<file path="src/rtl/sys_defs.sv">
// Shared definitions for the rename map table and its read ports.
package sys_defs;

  localparam int NUM_ARCH_REGS = 32;
  localparam int ROB_SIZE      = 8;
  localparam int TAG_W         = $clog2(ROB_SIZE + 1);
  localparam int IDX_W         = $clog2(NUM_ARCH_REGS);

  // Tag 0 means "value lives in the register file"; 1..ROB_SIZE name ROB entries.
  typedef logic [TAG_W-1:0] ROB_TAG;
  typedef logic [IDX_W-1:0] ARCH_IDX;

  // Operand information handed to the reservation station at dispatch.
  typedef struct packed {
    ROB_TAG rs1_tag;
    ROB_TAG rs2_tag;
    logic   rs1_ready;
    logic   rs2_ready;
  } MT2RS_PACKET;

  // One completing ROB entry on the common data bus.
  typedef struct packed {
    logic   valid;
    ROB_TAG tag;
  } CDB_PACKET;

endpackage

</file>
<file path="src/rtl/mt_read_port.sv">
// One source-operand lookup into the map table, with same-cycle CDB bypass.
module mt_read_port
  import sys_defs::*;
(
  input  ARCH_IDX                    idx,
  input  ROB_TAG [NUM_ARCH_REGS-1:0] tags,
  input  logic   [NUM_ARCH_REGS-1:0] ready,
  input  CDB_PACKET                  cdb,
  output ROB_TAG                     tag_out,
  output logic                       ready_out
);

  ROB_TAG cur_tag;
  logic   cur_ready;
  logic   bypass_hit;

  // Register 0 always reads as "from regfile, not ready"; a broadcast of the
  // mapped tag marks the operand ready this same cycle.
  always_comb begin
    cur_tag    = '0;
    cur_ready  = 1'b0;
    bypass_hit = 1'b0;
    if (idx != '0) begin
      cur_tag   = tags[idx];
      cur_ready = ready[idx];
    end
    bypass_hit = cdb.valid && (cdb.tag == cur_tag) && (cur_tag != '0);
    tag_out    = cur_tag;
    ready_out  = cur_ready | bypass_hit;
  end

endmodule

</file>
<file path="src/rtl/map_table.sv">
// Register-rename map table: per-register producing ROB tag and completion bit.
module map_table
  import sys_defs::*;
(
  input  logic        clock,
  input  logic        reset,
  input  logic        dispatch_en,
  input  ARCH_IDX     rs1_idx,
  input  ARCH_IDX     rs2_idx,
  input  ARCH_IDX     dest_reg_idx,
  input  ROB_TAG      dispatch_tag,
  input  logic        cdb_valid,
  input  ROB_TAG      cdb_tag,
  input  logic        retire_en,
  input  ARCH_IDX     retire_reg_idx,
  input  ROB_TAG      retire_tag,
  input  logic        squash,
  output MT2RS_PACKET mt2rs_packet_out
);

  ROB_TAG [NUM_ARCH_REGS-1:0] tags;
  logic   [NUM_ARCH_REGS-1:0] ready;
  CDB_PACKET                  cdb;

  ROB_TAG rs1_tag;
  ROB_TAG rs2_tag;
  logic   rs1_ready;
  logic   rs2_ready;

  // Bundle the broadcast so both read ports see the same view of it.
  always_comb begin
    cdb.valid = cdb_valid;
    cdb.tag   = cdb_tag;
  end

  // Lookups use pre-update state, so a self-dependent instruction sees the old mapping.
  mt_read_port u_rs1 (
    .idx       (rs1_idx),
    .tags      (tags),
    .ready     (ready),
    .cdb       (cdb),
    .tag_out   (rs1_tag),
    .ready_out (rs1_ready)
  );

  mt_read_port u_rs2 (
    .idx       (rs2_idx),
    .tags      (tags),
    .ready     (ready),
    .cdb       (cdb),
    .tag_out   (rs2_tag),
    .ready_out (rs2_ready)
  );

  // Pack the two lookups for the reservation station.
  always_comb begin
    mt2rs_packet_out.rs1_tag   = rs1_tag;
    mt2rs_packet_out.rs2_tag   = rs2_tag;
    mt2rs_packet_out.rs1_ready = rs1_ready;
    mt2rs_packet_out.rs2_ready = rs2_ready;
  end

  // Per-register update, priority squash > dispatch > retire > CDB; entry 0 is never written.
  always_ff @(posedge clock or negedge reset) begin
    if (!reset) begin
      tags  <= '0;
      ready <= '0;
    end else if (squash) begin
      tags  <= '0;
      ready <= '0;
    end else begin
      for (int r = 1; r < NUM_ARCH_REGS; r++) begin
        if (dispatch_en && (dest_reg_idx == ARCH_IDX'(r))) begin
          tags[r]  <= dispatch_tag;
          ready[r] <= 1'b0;
        end else if (retire_en && (retire_reg_idx == ARCH_IDX'(r)) &&
                     (tags[r] == retire_tag)) begin
          tags[r]  <= '0;
          ready[r] <= 1'b0;
        end else if (cdb_valid && (cdb_tag != '0) && (tags[r] == cdb_tag)) begin
          ready[r] <= 1'b1;
        end
      end
    end
  end

  // A dispatching instruction must always carry a real ROB entry.
  dispatch_tag_nonzero: assert property (
    @(posedge clock) disable iff (!reset) dispatch_en |-> (dispatch_tag != '0)
  );

endmodule
</file>
<file path="config.mk">
export PLATFORM = asap7
export DESIGN_NAME = map_table
export DESIGN_NICKNAME = d
export VERILOG_FILES = /design/src/rtl/sys_defs.sv /design/src/rtl/mt_read_port.sv /design/src/rtl/map_table.sv
export SDC_FILE = /design/constraint.sdc
export NUM_CORES = 1
export LEC_CHECK = 0
export BUFFER_PORTS_ARGS = -buffer_cell BUFx2_ASAP7_75t_R
export CELL_PAD_IN_SITES_DETAIL_PLACEMENT = 2
export CELL_PAD_IN_SITES_GLOBAL_PLACEMENT = 2
export CORE_UTILIZATION = 39
export CORNER = WC
export CTS_BUF_LIST = BUFx4_ASAP7_75t_R BUFx8_ASAP7_75t_R BUFx16f_ASAP7_75t_R
export DETAILED_ROUTE_END_ITERATION = 12
export HOLD_SLACK_MARGIN = 2.0
export PLACE_DENSITY = 0.78
export REMOVE_ABC_BUFFERS = 1
export SLEW_MARGIN = 20
export SYNTH_ARGS = -nofsm -noshare
export SYNTH_HDL_FRONTEND = slang
export SYNTH_SLANG_ARGS = --single-unit
</file>
<file path="constraint.sdc">
# times in ps, capacitances in fF
create_clock -name clock -period 720 [get_ports clock]
set_input_delay 0 -clock clock [delete_from_list [all_inputs] [get_ports clock]]
set_output_delay 0 -clock clock [all_outputs]
set_load 10 [all_outputs]
</file>
<file path="asap7_excerpts/config.mk">
# From asap7/config.mk (excerpt)
# A value set with ?= is a default, which the design's own settings replace.
export DONT_USE_CELLS          = *x1p*_ASAP7* *xp*_ASAP7*
export DONT_USE_CELLS          += SDF* ICG*
export MIN_ROUTING_LAYER       ?= M2
export MIN_CLK_ROUTING_LAYER   ?= M4
export MAX_ROUTING_LAYER       ?= M7
</file>
<file path="asap7_excerpts/tech.lef">
# From asap7/lef/asap7_tech_1x_201209.lef (excerpt)
LAYER M1
  TYPE ROUTING ;
  DIRECTION VERTICAL ;
  PITCH 0.036 ;
  WIDTH 0.018 ;
END M1
LAYER M2
  TYPE ROUTING ;
  DIRECTION HORIZONTAL ;
  WIDTH 0.018 ;
  PITCH 0.045 0.036 ;
END M2
LAYER M3
  TYPE ROUTING ;
  DIRECTION VERTICAL ;
  PITCH 0.036 ;
  WIDTH 0.018 ;
END M3
LAYER M4
  TYPE ROUTING ;
  DIRECTION HORIZONTAL ;
  PITCH 0.048 ;
  WIDTH 0.024 ;
END M4
LAYER M5
  TYPE ROUTING ;
  DIRECTION VERTICAL ;
  PITCH 0.048 ;
  WIDTH 0.024 ;
END M5
LAYER M6
  TYPE ROUTING ;
  DIRECTION HORIZONTAL ;
  PITCH 0.064 ;
  WIDTH 0.032 ;
END M6
LAYER M7
  TYPE ROUTING ;
  DIRECTION VERTICAL ;
  PITCH 0.064 ;
  WIDTH 0.032 ;
  TYPE ROUTING ;
  DIRECTION VERTICAL ;
END M7
# From asap7/lef/asap7sc7p5t_28_R_1x_220121a.lef (excerpt)
SITE asap7sc7p5t
  CLASS CORE ;
  SIZE 0.054 BY 0.270 ;
END asap7sc7p5t
</file>
<file path="asap7_excerpts/setRC.tcl">
# From asap7/setRC.tcl (excerpt)
# Resistance in kohm and capacitance in fF, per um of wire. Final timing uses extracted values instead.
set_layer_rc -layer M2 -resistance 4.62311E-02 -capacitance 1.84542E-01
set_layer_rc -layer M3 -resistance 3.63251E-02 -capacitance 1.53955E-01
set_layer_rc -layer M4 -resistance 2.03083E-02 -capacitance 1.89434E-01
set_layer_rc -layer M5 -resistance 1.93005E-02 -capacitance 1.71593E-01
set_layer_rc -layer M6 -resistance 1.18619E-02 -capacitance 1.76146E-01
set_layer_rc -layer M7 -resistance 1.25311E-02 -capacitance 1.47030E-01
set_wire_rc -signal -resistance 3.23151E-02 -capacitance 1.73323E-01
set_wire_rc -clock -resistance 5.13971E-02 -capacitance 1.44549E-01
</file>
<file path="asap7_excerpts/cells.lib">
/* Excerpt of the cell library that the flow read, with its values unchanged. Cells: for some kinds
   of gate, the type with the most total area after synthesis of the first run. It also covers part
   of the worst setup path after layout of the first run. Some of that path's arcs have their delay
   table, with only the index points near the path's slews and loads. Of an arc's conditions, only
   those that set its delay on the path are kept. Further tables are examples, with their first few
   index points only. Units and nominal conditions, the same in each file, are given once.
   Everything else is left out. */
/* asap7/lib/NLDM/asap7sc7p5t_INVBUF_RVT_SS_nldm_220122.lib.gz */
library (asap7sc7p5t_INVBUF_RVT_SS_nldm_211120) {
  delay_model : table_lookup;
  capacitive_load_unit (1,ff);
  leakage_power_unit : "1pW";
  time_unit : "1ps";
  voltage_unit : "1V";
  nom_temperature : 100;
  nom_voltage : 0.63;
  operating_conditions (PVT_0P63V_100C) {
    process : 1;
    temperature : 100;
    voltage : 0.63;
  }
  lu_table_template (delay_template_7x7_x1) {
    variable_1 : input_net_transition;
    variable_2 : total_output_net_capacitance;
  }
  cell (BUFx2_ASAP7_75t_R) {
    area : 0.0729;
    pin (Y) {
      direction : output;
      function : "A";
      timing () {
        related_pin : "A";
        timing_sense : positive_unate;
        timing_type : combinational;
        cell_fall (delay_template_7x7_x1) {
          index_1 ("10, 20, 40");
          index_2 ("5.76, 11.52");
          values ( \
            "41.8852, 56.3616", \
            "45.5072, 60.0092", \
            "52.5143, 66.8659" \
          );
        }
      }
    }
    pin (A) {
      direction : input;
      capacitance : 0.5065;
    }
  }
  cell (INVx1_ASAP7_75t_R) {
    area : 0.04374;
    pin (Y) {
      direction : output;
      function : "!A";
      timing () {
        related_pin : "A";
        timing_sense : negative_unate;
        timing_type : combinational;
        cell_fall (delay_template_7x7_x1) {
          index_1 ("40, 80, 160");
          index_2 ("0.72, 1.44, 2.88");
          values ( \
            "17.9629, 23.5335, 31.9242", \
            "24.2246, 32.2549, 44.0278", \
            "32.7812, 43.8698, 60.0924" \
          );
        }
      }
    }
    pin (A) {
      direction : input;
      capacitance : 0.578766;
    }
  }
}
/* asap7/lib/NLDM/asap7sc7p5t_OA_RVT_SS_nldm_211120.lib.gz */
library (asap7sc7p5t_OA_RVT_SS_nldm_211120) {
  lu_table_template (delay_template_7x7_x1) {
    variable_1 : input_net_transition;
    variable_2 : total_output_net_capacitance;
  }
  cell (OA211x2_ASAP7_75t_R) {
    area : 0.11664;
    pin (Y) {
      direction : output;
      function : "(A1 * B * C) + (A2 * B * C)";
      timing () {
        related_pin : "B";
        timing_sense : positive_unate;
        timing_type : combinational;
        when : "(A1 * A2 * C)";
        cell_fall (delay_template_7x7_x1) {
          index_1 ("10, 20, 40");
          index_2 ("1.44, 2.88");
          values ( \
            "54.3689, 60.5942", \
            "57.5715, 63.7942", \
            "64.5959, 70.8144" \
          );
        }
      }
    }
    pin (A1) {
      direction : input;
      capacitance : 0.452518;
    }
    pin (A2) {
      direction : input;
      capacitance : 0.481403;
    }
    pin (B) {
      direction : input;
      capacitance : 0.364942;
    }
    pin (C) {
      direction : input;
      capacitance : 0.375156;
    }
  }
  cell (OAI22x1_ASAP7_75t_R) {
    area : 0.1458;
    leakage_power () {
      value : 2409.13;
    }
    pin (Y) {
      direction : output;
      function : "(!A1 * !A2) + (!B1 * !B2)";
    }
    pin (A1) {
      direction : input;
      capacitance : 0.986373;
    }
    pin (A2) {
      direction : input;
      capacitance : 1.12479;
    }
    pin (B1) {
      direction : input;
      capacitance : 0.900174;
    }
    pin (B2) {
      direction : input;
      capacitance : 1.03847;
    }
  }
}
/* asap7/lib/NLDM/asap7sc7p5t_SEQ_RVT_SS_nldm_220123.lib */
library (asap7sc7p5t_SEQ_RVT_SS_nldm_220123) {
  lu_table_template (delay_template_7x7) {
    variable_1 : input_net_transition;
    variable_2 : total_output_net_capacitance;
  }
  power_lut_template (passive_power_template_7x1) {
    variable_1 : input_transition_time;
  }
  cell (DFFASRHQNx1_ASAP7_75t_R) {
    area : 0.37908;
    leakage_power () {
      value : 4004.39;
    }
    pin (QN) {
      direction : output;
      function : "IQN";
      timing () {
        related_pin : "CLK";
        timing_sense : non_unate;
        timing_type : rising_edge;
        cell_rise (delay_template_7x7) {
          index_1 ("10, 20");
          index_2 ("2.88, 5.76");
          values ( \
            "98.8772, 121.191", \
            "102.605, 124.919" \
          );
        }
      }
    }
    pin (CLK) {
      direction : input;
      capacitance : 0.433982;
      internal_power () {
        when : "(!D * !RESETN * !SETN * !QN)";
        rise_power (passive_power_template_7x1) {
          index_1 ("5, 10, 20");
          values ( \
            "0.212268, 0.210696, 0.208206" \
          );
        }
      }
    }
    pin (D) {
      direction : input;
      capacitance : 0.527811;
    }
    pin (RESETN) {
      direction : input;
      capacitance : 0.704025;
    }
    pin (SETN) {
      direction : input;
      capacitance : 1.02641;
    }
    ff (IQN,IQNN) {
      clear : "!SETN";
      clocked_on : "CLK";
      next_state : "!D";
      preset : "!RESETN";
    }
  }
}
/* asap7/lib/NLDM/asap7sc7p5t_SIMPLE_RVT_SS_nldm_211120.lib.gz */
library (asap7sc7p5t_SIMPLE_RVT_SS_nldm_211120) {
  lu_table_template (delay_template_7x7_x1) {
    variable_1 : input_net_transition;
    variable_2 : total_output_net_capacitance;
  }
  cell (OR3x1_ASAP7_75t_R) {
    area : 0.08748;
    pin (Y) {
      direction : output;
      function : "(A) + (B) + (C)";
      timing () {
        related_pin : "C";
        timing_sense : positive_unate;
        timing_type : combinational;
        cell_fall (delay_template_7x7_x1) {
          index_1 ("10, 20, 40");
          index_2 ("0.72, 1.44");
          values ( \
            "44.2832, 49.8127", \
            "46.2898, 51.8108", \
            "49.9615, 55.4759" \
          );
        }
      }
    }
    pin (A) {
      direction : input;
      capacitance : 0.549179;
    }
    pin (B) {
      direction : input;
      capacitance : 0.510903;
    }
    pin (C) {
      direction : input;
      capacitance : 0.511424;
    }
  }
  cell (XNOR2x2_ASAP7_75t_R) {
    area : 0.16038;
    leakage_power () {
      value : 3279.96;
    }
    pin (Y) {
      direction : output;
      function : "(A * B) + (!A * !B)";
    }
    pin (A) {
      direction : input;
      capacitance : 0.902191;
    }
    pin (B) {
      direction : input;
      capacitance : 0.858791;
    }
  }
}
</file>
# Use of the excerpt's cells after synthesis of the first run
# synth_cells_by_type
lib_cell,count,total_area_um2
DFFASRHQNx1,155,58.757
XNOR2x2,127,20.368
OAI22x1,124,18.079
OA211x2,124,14.463
BUFx2,145,10.570
INVx1,122,5.336
OR3x1,50,4.374
types not in the excerpt (31),677,73.760
total,1524,205.709

# Worst setup path after layout of the first run, arc by arc
# With extracted wires. A load is pins plus wire; the timer also models wire resistance, so a delay can differ from the table's value at that load.
# layout_path_start
path_type,register -> output
launch_clock_arrival_ps,120.2
# layout_path_arcs
lib_cell,pins,edges,wire_delay_in_ps,input_slew_ps,fanout,output_load_fF,cell_delay_ps,out_arrival_ps
DFFASRHQNx1,CLK->QN,rise->rise,0.0,20.0,4,4.36,113.8,234.0
INVx1,A->Y,rise->fall,0.6,85.2,2,2.29,39.9,274.5
OA211x2,A1->Y,fall->fall,0.6,44.5,1,0.60,54.3,329.4
OR3x1,C->Y,fall->fall,0.0,22.0,1,0.56,45.4,374.8
OA211x2,B->Y,fall->fall,0.1,20.2,2,1.35,57.3,432.2
OR3x1,C->Y,fall->fall,0.1,23.6,1,0.58,45.8,478.1
OA211x2,B->Y,fall->fall,0.0,17.6,1,0.66,53.4,531.6
OA211x2,A1->Y,fall->fall,0.1,22.5,1,0.71,49.7,581.4
AO32x1,A3->Y,fall->fall,0.1,20.5,1,1.39,53.4,634.9
BUFx2,A->Y,fall->fall,0.2,25.3,1,10.33,58.0,693.2
# layout_capture
arrival_ps,694.5
t_required_ps,720.0
setup_slack_ps,25.5

==> flow_summary.toml, run 1 <==
[status]
status = "finished clean"

[setup_path]
worst_setup_path_start_kind = "register"
required_ps = 720
crit_fanout = 4
cpPeakStageDelay_ps = 114
arrival_ps = 694
cp-end-kind = "output pin"
cp_common_cell = "OA211x2"
cp_num_buf_inv = 2
criticalPathCategory = "register to output pin"
critical-path-top-delay-family = "compound AO/OA/AOI/OAI gates"
cp_slowest_cell = "DFFASRHQNx1"
crit_chain = "INVx1 > OA211x2 > OR3x1 > OA211x2 > OR3x1 > OA211x2 > OA211x2 > AO32x1 > BUFx2"

[clock_tree]
cts_made_buffers = 17
root_buffer = "BUFx8"
ctsHtreeMaxLevel = 4
clk_latency_ps = 123
clockBufferDepth = 2
cts.sinks = 155
clkTransAtPathRegs_ps = 21
cts_tree = "done"

[global_route]
grt_max_degree = 78
grt_usage_pct = 12.82
grt_overflow = 0
grt_pass1_vias = 14190
grt_pass1_wl_mm = 9.370

[layout]
syn_to_final_growth_pct = 7.081
fin_area_sq_um = 220.3
final_cells = 1807
fin_util_pct = 42.42
diodes = 0
drive_gt1_share_pct = 36.36
nNetsFinal = 1664

[power_and_ir_drop]
p_total_uw = 493.0
leakage_nw = 2251
ir_drop_v = 0.001073
p_per_area_nw_per_um2 = 2238

[min_path]
min_path_type = "primary input to register"

[sta]
fin_crit_sh_pct = 96.45
setup_ws_ps = 25.55
whs_ps = 6.299
relSlewSlack_pct = 23.85
setup_violations = 0
hold_viol = 0
slew_viol_final = 0
rsz0062_at_grt = "false"
worst_pin_slew_ps = 243.7
max_clock_freq_ghz = 1.440
skew_ps = 8.956
fin_tns_setup_ps = 0
finalCriticalPeriod_ps = 694.5

[route]
routed_wl_mm = 6.670
vias = 16080
drt_iter0_markers = 432
viasPerCell = 8.900
wl_per_cell_um = 3.691
routedLengthm2_mm = 2.672
ant_nets = 0
drc = 0
firstDrtPassIters = 4
routed-wl-m3_mm = 3.257
wl_m4_um = 624

[place]
dp.cells = 1753
finalWeightedCongestion = 0.6251
port_buffers = 47
hpwl_mm = 4.671
pre_cts_slack_ps = 122.8
placed_area_sq_um = 210.2

[synth]
synthCells = 1524
synth_top_cell_by_area = "DFFASRHQNx1"
yosys-top-cells-count = "DFFASRHQNx1, NAND2x1, BUFx2, XNOR2x2"
synth_seq_cells = 155
synthAdderAreaFrac_pct = 0
synth-compound-area-share_pct = 25.20
yosysSeqAreaShare_pct = 28.56
synth_comb_area_leader = "compound AO/OA/AOI/OAI gates"
synth_most_common_cell = "DFFASRHQNx1"
synth_async_sr_flop_share_pct = 100.0
ys.flop_type = "DFFASRHQNx1"
synth-xor-area-share_pct = 18.26
syn_area_per_cell_sq_um = 0.1350
synthTopCellsByArea = "DFFASRHQNx1, XNOR2x2, OAI22x1"
synth_simple_gate_area_share_pct = 18.75
ys_warn_count = 1
yosysUniqueCellTypes = 38
synth_top_area_share_pct = 28.56
syn_area_sq_um = 205.7

[die]
dieArea_sq_um = 623.3
die_h_um = 24.97
num_rows = 84
core_area_sq_um = 519.3
start_util_pct = 39.61
die_w_um = 24.97
io_pins = 48

[run]
drv_cap = 0
==> timing repair <==
| item | in CTS | in global routing |
|---|---|---|
| hold buffers | 5 | 9 |
| endpoints found under the setup margin | 0 | 0 |
| setup buffers | 0 | 0 |
| hold endpoints to repair | 132 | 84 |
==> routing by layer <==
layer  vias to the layer above  track usage (%)  share of wire [%]
M7                           -          0.04509              0.030
M6                           2                0                  0
M5                           2            2.389                1.7
M4                          86            3.167                9.4
M3                        1067            25.64                 49
M2                        9584            31.19                 40
M1                        5341                -                  -
==> flip-flops by register name (all words and copies together), names as in the netlist <==
register  cells
tags        124
ready        31
==> layout make-up <==
type                       instances  area (sq um)
timing repair buffer              96         9.521
tap                              168         4.899
multi-input combinational       1077         128.0
tie                              155         6.780
clock inverter                    10        0.7873
inverter                         124         5.453
clock buffer                      22         6.109
fill                            3144         299.0
sequential                       155         58.76
==> power breakdown <==
| part | total, mW | switching (mW) | internal, mW |
|---|---|---|---|
| Combinational | 0.141 | 0.0797 | 0.0591 |
| Sequential | 0.117 | 0.00350 | 0.113 |
| Clock | 0.236 | 0.0896 | 0.146 |
==> worst paths after layout <==
check,start,to,slack [ps],cells after the start
max reg2reg,tags[67],tags[66],296,5
min reg2reg,tags[11],tags[11],97,1
min in group asynchronous,reset,tags[50],19,6
max in group asynchronous,reset,tags[61],611,6
min,dispatch_en,tags[51],6,4
max,tags[33],mt2rs_packet_out[0],26,9
==> cell families (layout without fill, tap and decap cells) <==
family,after synthesis,in the layout
AND/OR/NAND/NOR,427,427
AO/OA/AOI/OAI,416,416
buffers and inverters,291,252
XOR/XNOR,234,234
flip-flops,155,155
other,1,155
==> cell usage in the layout, fill, tap and decap left out, types with 5 or more instances in the layout <==
| master | n |
|---|---|
| XOR2x2 | 105 |
| OR4x1 | 40 |
| NOR2x1 | 62 |
| AO221x1 | 14 |
| XNOR2x2 | 127 |
| BUFx6f | 5 |
| AND3x1 | 44 |
| OAI22x1 | 124 |
| BUFx16f | 16 |
| BUFx5 | 7 |
| AND4x1 | 40 |
| AOI22x1 | 7 |
| OA211x2 | 124 |
| OR2x2 | 12 |
| AOI211x1 | 9 |
| OR3x1 | 50 |
| AND2x2 | 24 |
| AO21x1 | 54 |
| NAND2x1 | 153 |
| DFFASRHQNx1 | 155 |
| BUFx3 | 12 |
| BUFx2 | 61 |
| BUFx12f | 8 |
| BUFx8 | 6 |
| TIEHIx1 | 155 |
| OA222x2 | 5 |
| INVx1 | 122 |
| OA21x2 | 61 |
==> worst register-to-register path: cells and delay by family, from the launching register on <==
| kind | cells | stage delay [ps] |
|---|---|---|
| compound gates | 2 | 88 |
| xor+xnor | 1 | 64 |
| flops | 1 | 135 |
| simple gates | 2 | 103 |
Power figures use the tool's default switching activity.
==> run 2, diff against run 1 <==
BUFFER_PORTS_ARGS = unset   (was -buffer_cell BUFx2_ASAP7_75t_R)
CORE_UTILIZATION = 40   (was 39)
DONT_BUFFER_PORTS = 1   (was unset)
==> flow_summary.toml, run 2 (same netlist as run 1, synthesis figures left out) <==
[power_and_ir_drop]
swShare_pct = 34.36
p_comb_share_pct = 26.3
power_switching_uw = 161.4
p_per_area_nw_per_um2 = 2144
p_int_uw = 306.0
ir_drop_v = 0.001237
leakage_nw = 2245
power_frac_clock_pct = 48.9
p_seq_share_pct = 24.8
p_total_uw = 469.7

[setup_path]
crit_fanout = 6
cp_num_buf_inv = 0
crit_chain = "NAND2x1 > OA211x2 > OA21x2 > OR4x1 > AND3x1 > OR2x2 > XNOR2x2 > AO32x1"
cp-startpoint = "tags[60]"
reg2reg_depth = 7
required_ps = 720
critical-path-top-delay-family = "compound AO/OA/AOI/OAI gates"
timing.rr.start = "tags[67]"
cpPeakStageDelay_ps = 129
worst_setup_path_start_kind = "register"
criticalPathCategory = "register to output pin"
cp_slowest_cell = "DFFASRHQNx1"
arrival_ps = 709
critPathCapture = "mt2rs_packet_out[0]"
r2r-end = "tags[67]"
rrSetupSlack_ps = 250
path_depth = 8
cp-end-kind = "output pin"

[sta]
relSlewSlack_pct = 26.48
fin_crit_sh_pct = 98.44
hold_viol = 0
fin_tns_setup_ps = 0
finalCriticalPeriod_ps = 708.8
max_clock_freq_ghz = 1.411
skew_ps = 29.94
worst_pin_slew_ps = 235.3
whs_ps = 1.102
setup_violations = 0
slew_viol_final = 0
rsz0062_at_grt = "false"

[clock_tree]
ctsHtreeMaxLevel = 4
root_buffer = "BUFx8"
postCtsSetupBuffers = 0
cts_tree = "done"
clockBufferDepth = 2
holdBufCountCts = 63
clk_latency_ps = 135
cts.sinks = 155
clkTransAtPathRegs_ps = 22
cts_made_buffers = 17

[die]
start_util_pct = 40.57
io_pins = 48
core_area_sq_um = 507.0
dieArea_sq_um = 609.0
die_w_um = 24.68
die_h_um = 24.68
num_rows = 83

[route]
routed_wl_mm = 7.088
ant_nets = 0
drc = 0
vias = 16300
wl_per_cell_um = 3.931
drt_iter0_markers = 530
firstDrtPassIters = 4
viasPerCell = 9.038

[layout]
reg_top3 = "tags (124), ready (31)"
final_cells = 1803
diodes = 0
syn_to_final_growth_pct = 6.478
largest_register_ffs = 124
regMostFlops = "tags"
layout_common_cells = "DFFASRHQNx1, TIEHIx1, NAND2x1, XNOR2x2"
nNetsFinal = 1663
drive_gt1_share_pct = 36.29

[global_route]
grt_pass1_vias = 14030
grt_max_degree = 156
grt_pass1_wl_mm = 9.709
grt_usage_pct = 13.67
grt_overflow = 0

[status]
status = "finished clean"

[place]
port_buffers = 0
dp.cells = 1685
finalWeightedCongestion = 0.6089
hpwl_mm = 4.298

[run]
drv_cap = 0

[min_path]
min_path_type = "primary input to register"
min_from = "squash"
[run 2: changes by cell type in the layout (fill, tap and decap cells not counted), moves of 2 or more]
cell,change
BUFx4,-2
BUFx12f,-8
BUFx6f,-2
BUFx5,-3
BUFx24,+2
BUFx3,-11
BUFx2,+19
[run 2: stage by stage]
step	area, sq um	worst slack, ps	util [%]
2_1_floorplan	199.0	139.8	-
3_3_place_gp	204.6	167.3	40.35
3_5_place_dp	204.6	163.5	40.35
4_1_cts	216.3	28.51	42.65
5_1_grt	219.0	4.024	43.20
6_report	219.0	11.20	43.20
[run 2: per-layer routing]
metal / vias to the layer above / global-route usage (%) / routed length (um)
M7: - / 0 / 0
M6: 0 / 0 / 0
M5: 0 / 2.018 / 112
M4: 78 / 4.332 / 809
M3: 1148 / 27.69 / 3459
M2: 9730 / 32.58 / 2707
M1: 5340 / - / -
[run 2: power by group through the flow]
stage	logic [mW]	registers, mW	clock network [mW]
2_1_floorplan	0.0881	0.118	0
3_3_place_gp	0.101	0.119	0
3_5_place_dp	0.102	0.119	0
4_1_cts	0.118	0.116	0.231
5_1_grt	0.127	0.117	0.239
6_report	0.123	0.116	0.230
[run 2: cell type report]
| cell class | count | area, sq um |
|---|---|---|
| sequential | 155 | 58.76 |
| clock inverter | 12 | 0.9040 |
| tie | 155 | 6.780 |
| clock buffer | 19 | 5.584 |
| inverter | 124 | 5.453 |
| tap | 166 | 4.841 |
| timing repair buffer | 95 | 8.748 |
| multi-input combinational | 1077 | 128.0 |
| fill | 3077 | 288.0 |
[run 2: worst reg2reg max path, stage delays in order (launching register included)]
cell	delay, ps
DFFASRHQNx1	132
XOR2x2	63
AND4x1	27
OA211x2	54
BUFx2	31
OR3x1	72
OAI22x1	29
BUFx2	36
[run 2: how the worst min path moves through the flow]
stage | to | slack (ps) | cells past startpoint
floorplan | ready[10] | -28 | 0
global placement | ready[22] | -16 | 0
detailed placement | ready[22] | -17 | 0
CTS | tags[29] | 2 | 4
global route | tags[103] | 2 | 4
finish | tags[54] | 1 | 4
==> run 3, diff against run 2 <==
CTS_BUF_LIST = BUFx4_ASAP7_75t_R   (was BUFx4_ASAP7_75t_R BUFx8_ASAP7_75t_R BUFx16f_ASAP7_75t_R)
==> flow_summary.toml, run 3 (same netlist as run 1, synthesis figures left out) <==
[status]
status = "finished clean"

[setup_path]
cp-end-kind = "output pin"
criticalPathCategory = "register to output pin"
arrival_ps = 693
worst_setup_path_start_kind = "register"
reg2reg_depth = 8
required_ps = 720
crit_fanout = 5

[global_route]
grtUsagem4_pct = 4.421
grt_max_degree = 156
grt_use_m2_pct = 33.34
grt_usage_pct = 14.04
grt_pass1_wl_mm = 9.911
busiest_layer = "M2"
grt_overflow = 0
grt_pass1_vias = 14150
use_m3_pct = 28.34

[sta]
skew_ps = 9.198
relSlewSlack_pct = 20.14
fin_crit_sh_pct = 96.29
setup_violations = 0
rsz0062_at_grt = "false"
max_clock_freq_ghz = 1.442
finalCriticalPeriod_ps = 693.3
slew_viol_final = 0
worst_pin_slew_ps = 255.6
hold_viol = 0
fin_tns_setup_ps = 0
setup_ws_ps = 26.75

[clock_tree]
clk_latency_ps = 131
root_buffer = "BUFx4"
cts_tree = "done"
cts.sinks = 155
clkTransAtPathRegs_ps = 39
ctsHtreeMaxLevel = 4
clockBufferDepth = 2
cts_made_buffers = 17

[layout]
final_cells = 1821
reg_top3 = "tags (124), ready (31)"
fillCellCount = 3103
layout_common_cells = "DFFASRHQNx1, TIEHIx1, NAND2x1, XNOR2x2"
regMostFlops = "tags"
largest_register_ffs = 124
drive_gt1_share_pct = 37.04
nNetsFinal = 1681
multi_input_area_sq_um = 128.0
syn_to_final_growth_pct = 5.210
diodes = 0
seq_area_sq_um = 58.76

[die]
io_pins = 48
num_rows = 83
die_h_um = 24.68
dieArea_sq_um = 609.0
start_util_pct = 40.57
die_w_um = 24.68
core_area_sq_um = 507.0

[route]
ant_nets = 0
routed_wl_mm = 7.239
wl_per_cell_um = 3.975
viasPerCell = 9.108
firstDrtPassIters = 4
drt_iter0_markers = 518
vias = 16590
drc = 0

[place]
dp.cells = 1685
hpwl_mm = 4.298
port_buffers = 0
pre_cts_slack_ps = 163.5
finalWeightedCongestion = 0.6089

[power_and_ir_drop]
leakage_nw = 2176
p_per_area_nw_per_um2 = 1665
ir_drop_v = 0.0009163
p_total_uw = 360.4

[run]
drv_cap = 0

[min_path]
holdPathStages = 7
min_path_type = "primary input to register"
## run 3: cell types whose count changed in the layout (fill, tap and decap cells not counted), sizes merged
cell | previous run | this run
INV | 136 | 137
BUF | 114 | 131
## run 3: metal layers
| layer | wire, um | part of all wire, % |
|---|---|---|
| M2 | 2699 | 37 |
| M5 | 115 | 1.6 |
| M4 | 885 | 12 |
| M3 | 3539 | 49 |
| M7 | 0 | 0 |
| M6 | 0 | 0 |
## run 3: final timing paths
| kind | startpoint | slack, ps | endpoint |
|---|---|---|---|
| max | tags[41] | 27 | mt2rs_packet_out[0] |
| min | cdb_tag[2] | 15 | ready[12] |
| max reg2reg | tags[63] | 266 | tags[60] |
| min reg2reg | tags[56] | 99 | tags[56] |
| max in group asynchronous | reset | 536 | tags[55] |
| min in group asynchronous | reset | 32 | ready[20] |
## run 3: per-stage QoR
stage	area (sq um)	util [%]	hold slack [ps]
2_1_floorplan	199.0	-	-28.25
3_3_place_gp	204.6	40.35	-15.94
3_5_place_dp	204.6	40.35	-17.24
4_1_cts	214.5	42.30	2.076
5_1_grt	216.4	42.68	2.096
6_report	216.4	42.68	15.44
## run 3: layout make-up
type	count	share of cell area, %
flip-flops and latches	155	27.15
clock buffers	18	0.8488
clock inverters	13	0.4446
inverters	124	2.520
tie cells	155	3.133
repair buffers	113	4.534
multi-input cells	1077	59.13
well taps	166	2.237
## run 3: report_power, final
part	switching (mW)	internal, mW
Sequential	0.00330	0.112
Clock	0.0782	0.0408
Combinational	0.0676	0.0566
## run 3: timing repair
action                     CTS  global route
setup buffers                0             2
setup endpoints to repair    0             1
hold endpoints to repair   310            54
hold buffers                89            12
## run 3: critical path: stages (launching register included)
cell	delay [ps]
DFFASRHQNx1	126
NAND2x1	22
OA211x2	59
OR3x1	48
OA211x2	60
OR3x1	46
OA211x2	53
OA211x2	57
AO32x2	91
